[src/rtl/atm_txn_scheduler.sv]
// Round-robin arbiter and fixed read-modify-write sequencer sharing one balance RAM among ATM terminals.
// Optional successful-transaction counter is built only when ATM_TXN_COUNT_EN is defined.
module atm_txn_scheduler #(
  parameter int N_TERM = 4,
  parameter int IDX_W  = 4,
  parameter int BAL_W  = 16
) (
  input  logic                    clk_i,
  input  logic                    rst_i,
  input  logic [N_TERM-1:0]       req_i,
  input  logic [2*N_TERM-1:0]     op_i,
  input  logic [IDX_W*N_TERM-1:0] src_idx_i,
  input  logic [IDX_W*N_TERM-1:0] dst_idx_i,
  input  logic [BAL_W*N_TERM-1:0] amount_i,
  output logic [N_TERM-1:0]       gnt_o,
  output logic                    done_o,
  output logic                    ok_o,
  output logic [BAL_W-1:0]        bal_out_o,
  output logic [IDX_W-1:0]        mem_addr_o,
  output logic [BAL_W-1:0]        mem_wdata_o,
  output logic                    mem_we_o,
  input  logic [BAL_W-1:0]        mem_rdata_i,
  output logic [15:0]             txn_count_o
);

  localparam int PTR_W = $clog2(N_TERM);

  typedef enum logic [2:0] {
    S_IDLE, S_RD_SRC, S_RD_DST, S_CHECK, S_WR_SRC, S_WR_DST, S_DONE
  } state_e;

  typedef enum logic [1:0] {
    OP_BALANCE  = 2'b00,
    OP_WITHDRAW = 2'b01,
    OP_DEPOSIT  = 2'b10,
    OP_TRANSFER = 2'b11
  } op_e;

  state_e            state_q;
  logic [PTR_W-1:0]  ptr_q;
  logic [N_TERM-1:0] gnt_q;
  logic              done_q;
  logic              ok_q;
  logic [BAL_W-1:0]  bal_q;
  logic [IDX_W-1:0]  addr_q;
  logic [BAL_W-1:0]  wdata_q;
  logic              we_q;
  op_e               op_q;
  logic [IDX_W-1:0]  src_q;
  logic [IDX_W-1:0]  dst_q;
  logic [BAL_W-1:0]  amt_q;
  logic [BAL_W-1:0]  src_bal_q;
  logic [BAL_W-1:0]  dst_new_q;

  logic              found_d;
  logic [PTR_W-1:0]  win_d;
  logic [PTR_W-1:0]  ptr_d;
  int                idx;
  logic [N_TERM-1:0] gnt_sel;
  op_e               op_sel;
  logic [IDX_W-1:0]  src_sel;
  logic [IDX_W-1:0]  dst_sel;
  logic [BAL_W-1:0]  amt_sel;

  // Winner is the first requester at or after the pointer, wrapping around.
  // NOTE: every variable gets a default before any branch so always_comb never infers a latch.
  always_comb begin
    found_d = 1'b0;
    win_d   = '0;
    idx     = 0;
    for (int i = 0; i < N_TERM; i++) begin
      idx = (int'(ptr_q) + i) % N_TERM;
      if (!found_d && req_i[idx[PTR_W-1:0]]) begin
        found_d = 1'b1;
        win_d   = idx[PTR_W-1:0];
      end
    end
    ptr_d = (win_d == PTR_W'(N_TERM - 1)) ? '0 : win_d + PTR_W'(1);
  end

  always_comb begin
    gnt_sel = '0;
    op_sel  = OP_BALANCE;
    src_sel = '0;
    dst_sel = '0;
    amt_sel = '0;
    for (int i = 0; i < N_TERM; i++) begin
      if (win_d == PTR_W'(i)) begin
        gnt_sel[i] = 1'b1;
        op_sel     = op_e'(op_i[2*i +: 2]);
        src_sel    = src_idx_i[IDX_W*i +: IDX_W];
        dst_sel    = dst_idx_i[IDX_W*i +: IDX_W];
        amt_sel    = amount_i[BAL_W*i +: BAL_W];
      end
    end
  end

  // Sums carry one extra bit so an overflow shows up as a set MSB instead of wrapping.
  logic [BAL_W:0]   src_sum;
  logic [BAL_W:0]   dst_sum;
  logic             covers;
  logic             ok_d;
  logic [BAL_W-1:0] new_src;
  logic [BAL_W-1:0] bal_d;

  always_comb begin
    src_sum = {1'b0, src_bal_q} + {1'b0, amt_q};
    dst_sum = {1'b0, mem_rdata_i} + {1'b0, amt_q};
    covers  = (amt_q <= src_bal_q);
    ok_d    = 1'b1;
    new_src = src_bal_q;
    unique case (op_q)
      OP_BALANCE: begin
        ok_d    = 1'b1;
        new_src = src_bal_q;
      end
      OP_WITHDRAW: begin
        ok_d    = covers;
        new_src = src_bal_q - amt_q;
      end
      OP_DEPOSIT: begin
        ok_d    = !src_sum[BAL_W];
        new_src = src_sum[BAL_W-1:0];
      end
      OP_TRANSFER: begin
        ok_d    = covers && !dst_sum[BAL_W] && (dst_q != src_q);
        new_src = src_bal_q - amt_q;
      end
    endcase
    bal_d = ok_d ? new_src : src_bal_q;
  end

  // NOTE: sequential state uses non-blocking assignments so every register samples pre-edge values.
  always_ff @(posedge clk_i) begin
    if (rst_i) begin
      state_q   <= S_IDLE;
      ptr_q     <= '0;
      gnt_q     <= '0;
      done_q    <= 1'b0;
      ok_q      <= 1'b0;
      bal_q     <= '0;
      addr_q    <= '0;
      wdata_q   <= '0;
      we_q      <= 1'b0;
      op_q      <= OP_BALANCE;
      src_q     <= '0;
      dst_q     <= '0;
      amt_q     <= '0;
      src_bal_q <= '0;
      dst_new_q <= '0;
    end else begin
      unique case (state_q)
        S_IDLE: begin
          we_q <= 1'b0;
          if (found_d) begin
            gnt_q   <= gnt_sel;
            ptr_q   <= ptr_d;
            op_q    <= op_sel;
            src_q   <= src_sel;
            dst_q   <= dst_sel;
            amt_q   <= amt_sel;
            addr_q  <= src_sel;
            state_q <= S_RD_SRC;
          end
        end
        S_RD_SRC: begin
          addr_q  <= dst_q;
          state_q <= S_RD_DST;
        end
        S_RD_DST: begin
          src_bal_q <= mem_rdata_i;
          state_q   <= S_CHECK;
        end
        S_CHECK: begin
          ok_q      <= ok_d;
          bal_q     <= bal_d;
          dst_new_q <= dst_sum[BAL_W-1:0];
          addr_q    <= src_q;
          wdata_q   <= bal_d;
          we_q      <= ok_d && (op_q != OP_BALANCE);
          state_q   <= S_WR_SRC;
        end
        S_WR_SRC: begin
          addr_q  <= dst_q;
          wdata_q <= dst_new_q;
          we_q    <= ok_q && (op_q == OP_TRANSFER);
          state_q <= S_WR_DST;
        end
        S_WR_DST: begin
          we_q    <= 1'b0;
          done_q  <= 1'b1;
          state_q <= S_DONE;
        end
        S_DONE: begin
          done_q  <= 1'b0;
          gnt_q   <= '0;
          state_q <= S_IDLE;
        end
        default: state_q <= S_IDLE;
      endcase
    end
  end

  assign gnt_o       = gnt_q;
  assign done_o      = done_q;
  assign ok_o        = ok_q;
  assign bal_out_o   = bal_q;
  assign mem_addr_o  = addr_q;
  assign mem_wdata_o = wdata_q;
  assign mem_we_o    = we_q;

`ifdef ATM_TXN_COUNT_EN
  logic [15:0] cnt_q;

  always_ff @(posedge clk_i) begin
    if (rst_i) begin
      cnt_q <= '0;
    end else if (done_q && ok_q && (cnt_q != 16'hFFFF)) begin
      cnt_q <= cnt_q + 16'd1;
    end
  end

  assign txn_count_o = cnt_q;
`else
  assign txn_count_o = '0;
`endif

endmodule

[config.mk]
export PLATFORM = ihp-sg13g2
export DESIGN_NAME = atm_txn_scheduler
export DESIGN_NICKNAME = d
export VERILOG_FILES = /design/src/rtl/atm_txn_scheduler.sv
export SDC_FILE = /design/constraint.sdc
export NUM_CORES = 1
export LEC_CHECK = 0
export ABC_AREA = 1
export BUFFER_PORTS_ARGS = -buffer_cell sg13g2_buf_2
export CORE_ASPECT_RATIO = 1.5
export CORE_MARGIN = 24
export CORE_UTILIZATION = 45
export CTS_CLUSTER_SIZE = 7
export DETAILED_ROUTE_END_ITERATION = 6
export GPL_TIMING_DRIVEN = 0
export PLACE_DENSITY = 0.71
export SYNTH_ARGS = -nofsm -noshare
export SYNTH_HDL_FRONTEND = slang
export SYNTH_SLANG_ARGS = --single-unit
[constraint.sdc]
create_clock -name clk_i -period 2.8 [get_ports clk_i]
set_clock_uncertainty 0.1 [all_clocks]
set_input_delay 0.7 -clock clk_i [delete_from_list [all_inputs] [get_ports clk_i]]
set_output_delay 0.7 -clock clk_i [all_outputs]
set_load 0.02 [all_outputs]
======== After elaboration in Yosys (flattened, before gate mapping) ========
Index checks and enable logic that the tools add are counted.
Widths: inputs -> output; s select.
operators by class
  $add $sub $neg .......................... 7
  $lt $le $gt $ge ......................... 5
  equal/unequal tests ..................... 14
  multiplexer cells ....................... 49
  reductions and logical operators ........ 27
operator list
  kind                 number
  $mux 16              5
  $pmux 16 s3          1
  $mux 4               10
  $add 16x16->17       2
  $pmux 16 s2          1
  $mux 2               9
  $pmux 3 s6           1
  $le 16x16->1         1
  $sub 16x16->16       1
  $lt 2x3->1 const B   4
  $mux 1               12
  $pmux 4 s3           1
  $eq 3x3->1 const B   3
  $bmux 1 s2           4
  $eq 2x2->1 const B   4
  $pmux 4 s2           1
  $reduce_bool 2->1    4
  $logic_and 1x1->1    7
  $eq 3x2->1 const B   2
  $reduce_and 2->1     3
  $reduce_bool 3->1    2
  $reduce_or 2->1      3
  $logic_not 1->1      5
  $add 2x1->2 const B  2
  11 further kinds     14
word-level totals
  register bits after elaboration ......... 106
  input port bits ......................... 126
  output and inout bits ................... 59
  word-level logic and storage cells ...... 117

======== Logic depth before layout (Yosys ltp) ========
Gate-level depths: netlist of run 1.
  word-level depth ........................ 19
  depth in mapped cells ................... 38
  gate-level depth less buffers ........... 36

======== Least setup slack after synthesis of run 1 ========
OpenSTA, ideal clock, no wires.
  path kind ............................... input port to flip-flop
  start ................................... in mem_rdata_i[1]
  end ..................................... reg bal_q[13], in the netlist bal_out_o[13]
  library setup time ...................... 126 ps
  arrival time ............................ 2527 ps
  data required time ...................... 2574 ps
  setup slack ............................. 46 ps
  stages on the path ...................... 27
  buffers on the path ..................... 2
  cell sequence ........................... xor2_1 -> nand2b_1 -> o21ai_1 -> nand2_1 -> nand2_2 -> nand2_2 -> nand3_1 -> nand3_1 -> nand3_1 -> nand3_1 -> nand2_2 -> nand2_1 -> nand2b_1 -> nand3_1 -> nand2b_1 -> nand3_1 -> nand2b_1 -> nand4_1 -> nand2_1 -> a21oi_1 -> nand2_2 -> nand3_1 -> buf_4 -> buf_8 -> nand2_1 -> nand3_1 -> a21oi_1
between the ends
  cells in the longest elaborated chain, start to end .. 6
ends and longest elaborated chain
  element                         RTL line  source
  start, declared                 22        input logic [BAL_W-1:0] mem_rdata_i,
  $add 16x16->17                  108       dst_sum = {1'b0, mem_rdata_i} + {1'b0, amt_q};
  $logic_not 1->1                 126       ok_d = covers && !dst_sum[BAL_W] && (dst_q != src_q);
  $logic_and 1x1->1 (2 in a row)  126
  $pmux 1 s4                      112       unique case (op_q)
  $mux 16                         130       bal_d = ok_d ? new_src : src_bal_q;
  end signal, assigned            176       bal_q <= bal_d;
  end, declared                   44        logic [BAL_W-1:0] bal_q;
Every way passes these cells.
A chain may end at the register's enable or synchronous reset.

======== Worst setup path in the final report of run 1 ========
  start ................................... in mem_rdata_i[1]
  end ..................................... reg bal_q[8], in the netlist bal_out_o[8]
Same word-level chain as after synthesis.

==> flow_metrics.tcl, run 1 <==
set metrics [dict create \
    status "finished with violations" \
    violations "max-fanout violations, negative setup slack" \
    hold_buffers 0 \
    rr_worst_depth 31 \
    power_density_mw_per_mm2 434 \
    synth_commonest_cells "nand2_1, a21oi_1, dfrbpq_1" \
    core_sq_mm 0.0282 \
    relSlewSlack_pct 84.6 \
    root_buffer "buf_8" \
    syn_avg_cell_area_sq_um 13.2 \
    ir_worst_vdd_mv 18.3 \
    reg2reg_to "bal_out_o[8]" \
    synth_cell_types 30 \
    holdWs_ps 197 \
    report.final.slew_viol_count 0 \
    cts_tree "done" \
    clkPwrFrac_pct 17.6 \
    maxCapViolCount 0 \
    place.gp.congestion 0.604 \
    tns_ps -10300 \
    crit_path_max_fanout 8 \
    timing.critical_path.mode_cell "nand3_1" \
    swShare_pct 36.1 \
    fin_crit_sh_pct 113 \
    std_cell_rows 54 \
    path_buf_inv 6 \
    drtIter0Drc 558 \
    comb_power_share_pct 47.5 \
    crit_family "simple AND/OR/NAND/NOR gates" \
    hold_depth 2 \
    worst_slack_ps -365 \
    wl_metal4_mm 1.92 \
    yosysMostFrequentCell "nand2_1" \
    clock_latency_ps 300 \
    seq_area_frac_synth_pct 40.0 \
    grt_start_max_net_pins 17 \
    placed_cell_area_sq_mm 0.0157 \
    dieHeight_um 256 \
    synthTopCellsByArea "dfrbpq_1, a21oi_1, nand2_1" \
    yosysTopAreaCell "dfrbpq_1" \
    drive_gt1_share_pct 19.5 \
    n_antenna_cell 0 \
    grtUsageTotal_pct 10.2 \
    ys_warn_count 1 \
    wl_metal3_mm 15.9 \
    tap_cells 0 \
    fmax_ghz 0.316 \
    crit_type "in2reg" \
    vias 7908 \
    ant_nets 0 \
    routed_via_density 5.63 \
    p_int_mw 4.77 \
    cp-start-kind "input pin" \
    r2r_start "amt_q[1]" \
    drt_wl_total_mm 36.2 \
    clockBufferDepth 2 \
    final_util_pct 61.1 \
    place.detailed.hpwl_mm 29.4 \
    period_minus_slack_ps 3170 \
    synthFlopType "dfrbpq_1" \
    start_util_pct 46.0 \
    drcViolationCount 0 \
    cpPeakStageDelay_ps 140 \
    holdCritPathClass "reg2reg" \
    synth_cells 982 \
    clkSlewWorstSetupHoldPaths_ps 30 \
    antenna_found_initial 0 \
    pre_cts_ws_ps -765 \
    design_area_sq_mm 0.0172 \
    leakage_nw 768 \
    r2r_setup_slack_ps -180 \
    ys_seq_elements 106 \
    die_x_um 187 \
    area.growth.synth_to_final_pct 32.8 \
    critPathCaptureType "register" \
    drt-metal2-wl_mm 18.3 \
    first_pass_iters 5 \
    port-buffer-count 167 \
    cp.required_ps 2870 \
    ioPinCount 185 \
    min_from "bal_out_o[6]" \
    grt_pass1_vias 7752 \
    clock_sinks 106 \
    power_switching_mw 2.70 \
    cts_buffers 17 \
    nNetsFinal 1527 \
    wl_per_cell_um 25.7 \
    synth_area_sq_mm 0.0130 \
    rsz0062_at_grt "yes" \
    tightest_slew_ps 387 \
    seq_power_share_pct 34.9 \
    crit_slowest_cell "nand4_1" \
    grt_first_pass_wirelength_mm 53.8 \
    grt_overflow 0 \
    die_area_sq_mm 0.0478 \
    holdPathEnd "bal_out_o[6]" \
    drv_fanout 1 \
    finalSetupViolations 35 \
    htreeDepth 4 \
    worstPathArrival_ps 3230 \
    hold_viol 0 \
    synth_top_area_share_pct 40.0 \
]
==> worst register-to-register path: cells and delay by family (launching register included) <==
family                 cells  stage delay [ps]
AND/OR/NAND/NOR           21             1680
buffers and inverters      6              520
AO/OA/AOI/OAI              3              240
flip-flops                 1              190
XOR/XNOR                   1              130
==> cells by family (layout without fill, tap and decap cells) <==
family / after synthesis / in the layout / synth area share, %
compound gates: 295 / 295 / 23.0
simple gates: 377 / 377 / 24.3
xor+xnor: 32 / 32 / 3.58
buf+inv: 170 / 473 / 8.92
other cells: 2 / 122 / 0.112
flops: 106 / 106 / 40.0
==> worst max-delay path by stage <==
| stage | slack [ps] | cells after the start | to | from |
|---|---|---|---|---|
| 2_1_floorplan | 50 | 27 | bal_out_o[13] | mem_rdata_i[1] |
| 3_3_place_gp | -560 | 28 | bal_out_o[13] | mem_rdata_i[1] |
| 3_5_place_dp | -770 | 29 | bal_out_o[13] | mem_rdata_i[1] |
| 4_1_cts | -70 | 29 | bal_out_o[13] | mem_rdata_i[1] |
| 5_1_grt | -550 | 31 | bal_out_o[8] | mem_rdata_i[1] |
| 6_report | -370 | 31 | bal_out_o[8] | mem_rdata_i[1] |
==> layout make-up <==
cell class / count / area (sq um)
Timing Repair Buffer: 280 / 2480
Multi-Input combinational cell: 704 / 6730
Inverter: 89 / 486
Fill cell: 1636 / 11000
Sequential cell: 106 / 5190
Buffer: 81 / 673
Tie cell: 122 / 885
Clock inverter: 6 / 32.7
Clock buffer: 17 / 749
==> registers in the layout, summed over array words and instances, names as in the netlist, 16 cells and up <==
signal,count
dst_new_q,16
mem_wdata_o,16
bal_out_o,16
src_bal_q,16
amt_q,16
==> per-stage QoR <==
step                      power [mW]  instances
after detailed placement        5.76       1317
after floorplan                 4.79       1102
final                           7.47       1405
after global placement          5.56       1269
after CTS                       7.34       1408
after global routing            7.96       1405
==> cells in the final DEF, fill, tap and decap left out, drive strengths merged, types with 16 or more instances in the layout <==
master / n
buf: 378
xnor2: 18
nand2: 183
nand2b: 30
a22oi: 43
nor2: 60
inv: 95
tiehi: 106
a21oi: 123
nor2b: 18
tielo: 16
a221oi: 30
o21ai: 84
nand3: 46
dfrbpq: 106
==> metal layers <==
layer / track usage [%] / share of wire, % / vias to the layer above
Metal1: - / - / 4100
Metal2: 25.4 / 51 / 3523
Metal4: 0.409 / 5.3 / 5
Metal5: 0 / 0.086 / -
Metal3: 15.9 / 44 / 280
==> power groups by stage <==
| stage | logic, mW | registers [mW] | clock network [mW] |
|---|---|---|---|
| 6_report | 3.55 | 2.60 | 1.32 |
| 3_3_place_gp | 2.95 | 2.61 | 0 |
| 4_1_cts | 3.40 | 2.60 | 1.34 |
| 3_5_place_dp | 3.14 | 2.62 | 0 |
| 5_1_grt | 3.94 | 2.63 | 1.40 |
| 2_1_floorplan | 2.17 | 2.62 | 0 |
==> what timing repair did <==
item / in CTS / in global routing
setup buffers: 70 / 10
endpoints found under the setup margin: 34 / 38
gates resized for setup: 17 / 33
cloned: 0 / 0
pin swaps: 6 / 9
Power figures use the tool's default switching activity.
==> run 2, diff against run 1 <==
- PLACE_DENSITY: 0.71 -> 0.8
==> run 2 against run 1 <==
  * The run still ends with max-fanout violations, negative setup slack unresolved
  * Core utilization up 0.91 points
  * Fmax decreased by 2.0%
  * Combinational power grew 3%
  * First-iteration DRC count shrank 3.8%
  * Die area did not move
  * Count of clock-buffer cells in the layout unchanged
  * Hold slack gained 2.8 ps
==> flow_metrics.tcl, run 2 (synthesis gave the netlist of run 1 again) <==
set metrics [dict create \
    status "finished with violations" \
    violations "max-fanout violations, negative setup slack" \
    tns_ps -10720 \
    power_density_mw_per_mm2 435 \
    ir_worst_vdd_mv 6.75 \
    first_pass_iters 5 \
    pre_cts_ws_ps -724 \
    holdCritPathClass "reg2reg" \
    dp.cells 1317 \
    nNetsFinal 1557 \
    port-buffer-count 167 \
    tightest_slew_ps 394 \
    n_antenna_cell 0 \
    drv_fanout 1 \
    clockBufferDepth 2 \
    most-common-layout-cells "buf_2, buf_1, nand2_1" \
    drcViolationCount 0 \
    seq_power_share_pct 34.3 \
    cts_tree "done" \
    worst_slack_ps -431 \
    clkPwrFrac_pct 17.4 \
    die_area_sq_mm 0.0478 \
    report.final.slew_viol_count 0 \
    fmax_ghz 0.309 \
    grtUsageTotal_pct 10.7 \
    clkSlewWorstSetupHoldPaths_ps 30 \
    place.detailed.hpwl_mm 29.3 \
    grt_overflow 0 \
    fin_crit_sh_pct 115 \
    total_power_mw 7.60 \
    antenna_found_initial 0 \
    wl_metal4_mm 3.21 \
    leakage_nw 767 \
    holdWs_ps 200 \
    ioPinCount 185 \
    clock_latency_ps 310 \
    wl_per_cell_um 26.4 \
    htreeDepth 4 \
    vias 8247 \
    p_int_mw 4.83 \
    cp-start-kind "input pin" \
    crit_slowest_cell "xor2_1" \
    tap_cells 0 \
    drt-metal2-wl_mm 18.4 \
    critPathCaptureType "register" \
    grt_first_pass_wirelength_mm 56.8 \
    wl_metal3_mm 16.2 \
    clock_sinks 106 \
    period_minus_slack_ps 3230 \
    relSlewSlack_pct 84.3 \
    routed_via_density 5.75 \
    grt_start_max_net_pins 17 \
    rsz0062_at_grt "yes" \
    die_x_um 187 \
    cp.required_ps 2890 \
    finalSetupViolations 38 \
    layout_commonest_cell "buf_2" \
    drtIter0Drc 537 \
    dieHeight_um 256 \
    std_cell_rows 54 \
    ant_nets 0 \
    area.growth.synth_to_final_pct 34.8 \
    root_buffer "buf_8" \
    comb_power_share_pct 48.4 \
    drt_wl_total_mm 37.9 \
    start_util_pct 46.0 \
    drive_gt1_share_pct 21.0 \
    worstPathArrival_ps 3320 \
    core_sq_mm 0.0282 \
    hold_viol 0 \
    crit_path_max_fanout 2 \
    power_switching_mw 2.77 \
    fin_cells 1435 \
    cpPeakStageDelay_ps 120 \
    grt_pass1_vias 8137 \
    timing.critical_path.mode_cell "buf_1" \
    hold_buffers 0 \
    crit_type "in2reg" \
    place.gp.congestion 0.600 \
    maxCapViolCount 0 \
    cts_buffers 17 \
    swShare_pct 36.5 \
]
==> run 2: timing repair <==
action | CTS | global route
pin swaps | 3 | 10
resized for setup | 20 | 55
setup buffers | 95 | 18
setup endpoints to repair | 34 | 53
==> run 2: path summary, 6_finish.rpt <==
path / startpoint / end / slack (ps) / cells after the start
worst max-delay path: mem_rdata_i[1] / dst_new_q[1] / -430 / 35
worst min-delay path: bal_out_o[1] / bal_out_o[1] / 200 / 2
worst max register to register: amt_q[1] / dst_new_q[1] / -270 / 35
worst min register to register: bal_out_o[1] / bal_out_o[1] / 200 / 2
==> run 2: critical path: cells and delay by family <==
family                 cells  cell delay [ps]
AO/OA/AOI/OAI              1               90
XOR/XNOR                   2              240
buffers and inverters     32             2270
==> run 2: per-layer routing <==
| metal | GRT usage [%] | vias to the layer above | share of wire [%] |
|---|---|---|---|
| Metal1 | - | 4172 | - |
| Metal2 | 26.1 | 3689 | 49 |
| Metal3 | 16.1 | 374 | 43 |
| Metal4 | 1.68 | 12 | 8.5 |
| Metal5 | 0 | - | 0.17 |
==> run 2: cell type report <==
cell class	count	area, sq um
fill	1540	10700
multi-input combinational	704	6770
sequential	106	5190
clock buffer	17	749
buffer	81	673
inverter	89	488
clock inverter	6	32.7
timing repair buffer	310	2700
tie	122	885
==> run 2: metrics by stage <==
stage,utilization [%],instance area [sq um]
after floorplan,-,13800
after global placement,54.4,15400
after detailed placement,55.7,15700
after CTS,61.3,17300
after global routing,62.0,17500
final,62.0,17500
==> run 2: power by group through the flow <==
| stage | combinational (mW) | sequential [mW] | clock (mW) |
|---|---|---|---|
| global route | 4.04 | 2.62 | 1.41 |
| global placement | 2.91 | 2.61 | 0 |
| floorplan | 2.17 | 2.62 | 0 |
| detailed placement | 3.13 | 2.62 | 0 |
| finish | 3.67 | 2.60 | 1.32 |
| CTS | 3.43 | 2.60 | 1.33 |
==> run 3, diff against run 2 <==
- CORE_UTILIZATION: 45 -> 50
- PLACE_DENSITY: 0.8 -> 0.87
==> run 3 against run 2 <==
  * The flow still finishes with violations (max-fanout violations, negative setup slack)
  * First-iteration DRC count rose by 61%
  * Count of clock-buffer cells in the layout did not move
  * Sequential cell count did not move
  * Routed wire length rose by 3.2%
  * Hold slack improved by 1.4 ps
  * Register-to-register slack improved by 40 ps
  * Design area rose by 0.80%
  * Sequential share of layout area fell by 0.24 points
  * Largest power group unchanged
==> flow_metrics.tcl, run 3 (synthesis gave the netlist of run 1 again) <==
set metrics [dict create \
    drt_wl_total_mm 39.1 \
    cts_tree "done" \
    hold_viol 0 \
    grtUsageTotal_pct 11.4 \
    violations "max-fanout violations, negative setup slack" \
    die_area_sq_mm 0.0440 \
    p_int_mw 4.84 \
    period_minus_slack_ps 3200 \
    core_sq_mm 0.0254 \
    start_util_pct 51.2 \
    area.growth.synth_to_final_pct 35.9 \
    fin_crit_sh_pct 114 \
    root_buffer "buf_8" \
    cp-start-kind "input pin" \
    place.gp.congestion 0.603 \
    seq_power_share_pct 34.0 \
    status "finished with violations" \
    layout_commonest_cell "buf_1" \
    maxCapViolCount 0 \
    crit_type "in2reg" \
    dieHeight_um 245 \
    relSlewSlack_pct 83.4 \
    timing.critical_path.mode_cell "buf_1" \
    fmax_ghz 0.313 \
    clkPwrFrac_pct 17.2 \
    hold_buffers 0 \
    clockBufferDepth 2 \
    report.final.slew_viol_count 0 \
    cts_buffers 17 \
    std_cell_rows 51 \
    drive_gt1_share_pct 20.8 \
    finalSetupViolations 38 \
    vias 8625 \
    most-common-layout-cells "buf_1, buf_2, nand2_1" \
    clock_latency_ps 300 \
    grt_pass1_vias 8005 \
    n_antenna_cell 0 \
    crit_slowest_cell "xor2_1" \
    holdCritPathClass "reg2reg" \
    critPathCaptureType "register" \
    wl_per_cell_um 27.0 \
    antenna_found_initial 0 \
    worstPathArrival_ps 3280 \
    crit_path_max_fanout 2 \
    grt_start_max_net_pins 17 \
    worst_slack_ps -398 \
    power_density_mw_per_mm2 435 \
    clock_sinks 106 \
    routed_via_density 5.95 \
    power_switching_mw 2.83 \
    tap_cells 0 \
    grt_first_pass_wirelength_mm 56.2 \
    die_x_um 180 \
    drtIter0Drc 862 \
    final_util_pct 69.5 \
    ioPinCount 185 \
    tightest_slew_ps 417 \
    port-buffer-count 167 \
    drcViolationCount 0 \
    swShare_pct 36.9 \
    dp.cells 1317 \
    nNetsFinal 1571 \
    cp.required_ps 2880 \
    ir_worst_vdd_mv 8.49 \
    drv_fanout 1 \
    first_pass_iters 4 \
    ant_nets 0 \
    clkSlewWorstSetupHoldPaths_ps 30 \
    place.detailed.hpwl_mm 29.3 \
    leakage_nw 594 \
    cpPeakStageDelay_ps 130 \
    comb_power_share_pct 48.9 \
    rsz0062_at_grt "yes" \
    htreeDepth 4 \
    fin_cells 1449 \
    grt_overflow 0 \
]
## run 3: cell count changes in the layout (fill, tap and decap cells not counted), sizes merged
cell / delta
buf: +14
## run 3: layout make-up
cell class	instances	area (sq um)
Buffer	81	673
Timing Repair Buffer	324	2810
Inverter	89	488
Multi-Input combinational cell	704	6800
Tie cell	122	885
Clock buffer	17	749
Fill cell	1264	7730
Sequential cell	106	5190
Clock inverter	6	32.7
## run 3: final timing paths
kind                            cells past startpoint      startpoint           end  slack (ps)
worst min-delay path                                2    bal_out_o[6]  bal_out_o[6]         200
worst max register to register                     33        amt_q[1]  dst_new_q[2]        -230
worst min register to register                      2    bal_out_o[6]  bal_out_o[6]         200
worst max-delay path                               33  mem_rdata_i[1]  dst_new_q[2]        -400
## run 3: stage by stage
stage               setup slack, ps  cell area, sq um  TNS [ps]  total power [mW]  hold slack (ps)
floorplan                      46.3             13800         0              4.79              196
global route                   -483             17600    -16160              8.12              221
finish                         -398             17600    -10060              7.67              201
detailed placement             -769             15700    -19560              5.74              196
CTS                           -52.8             17200      -452              7.32              206
global placement               -505             15400    -14790              5.50              192
## run 3: layer usage
| layer | global-route usage (%) | share of wire [%] | wire length [um] |
|---|---|---|---|
| Metal2 | 29.1 | 47 | 18300 |
| Metal3 | 16.5 | 41 | 16000 |
| Metal4 | 1.34 | 12 | 4710 |
| Metal5 | 0 | 0.087 | 34 |
## run 3: worst max-delay path, delay by kind of cell
family | cells | cell delay [ps]
buf+inv | 28 | 2070
xor+xnor | 2 | 230
simple gates | 1 | 100
compound gates | 2 | 150
## run 3: power by group through the flow
stage	clock [mW]	combinational, mW	sequential (mW)
3_3_place_gp	0	2.89	2.61
2_1_floorplan	0	2.17	2.62
5_1_grt	1.39	4.10	2.63
3_5_place_dp	0	3.12	2.62
6_report	1.32	3.75	2.61
4_1_cts	1.33	3.39	2.60
## run 3: what timing repair did
action,CTS,global route
pin swaps,6,14
setup endpoints to repair,34,39
hold endpoints to repair,0,0
gates resized for setup,14,61
setup buffers,87,50
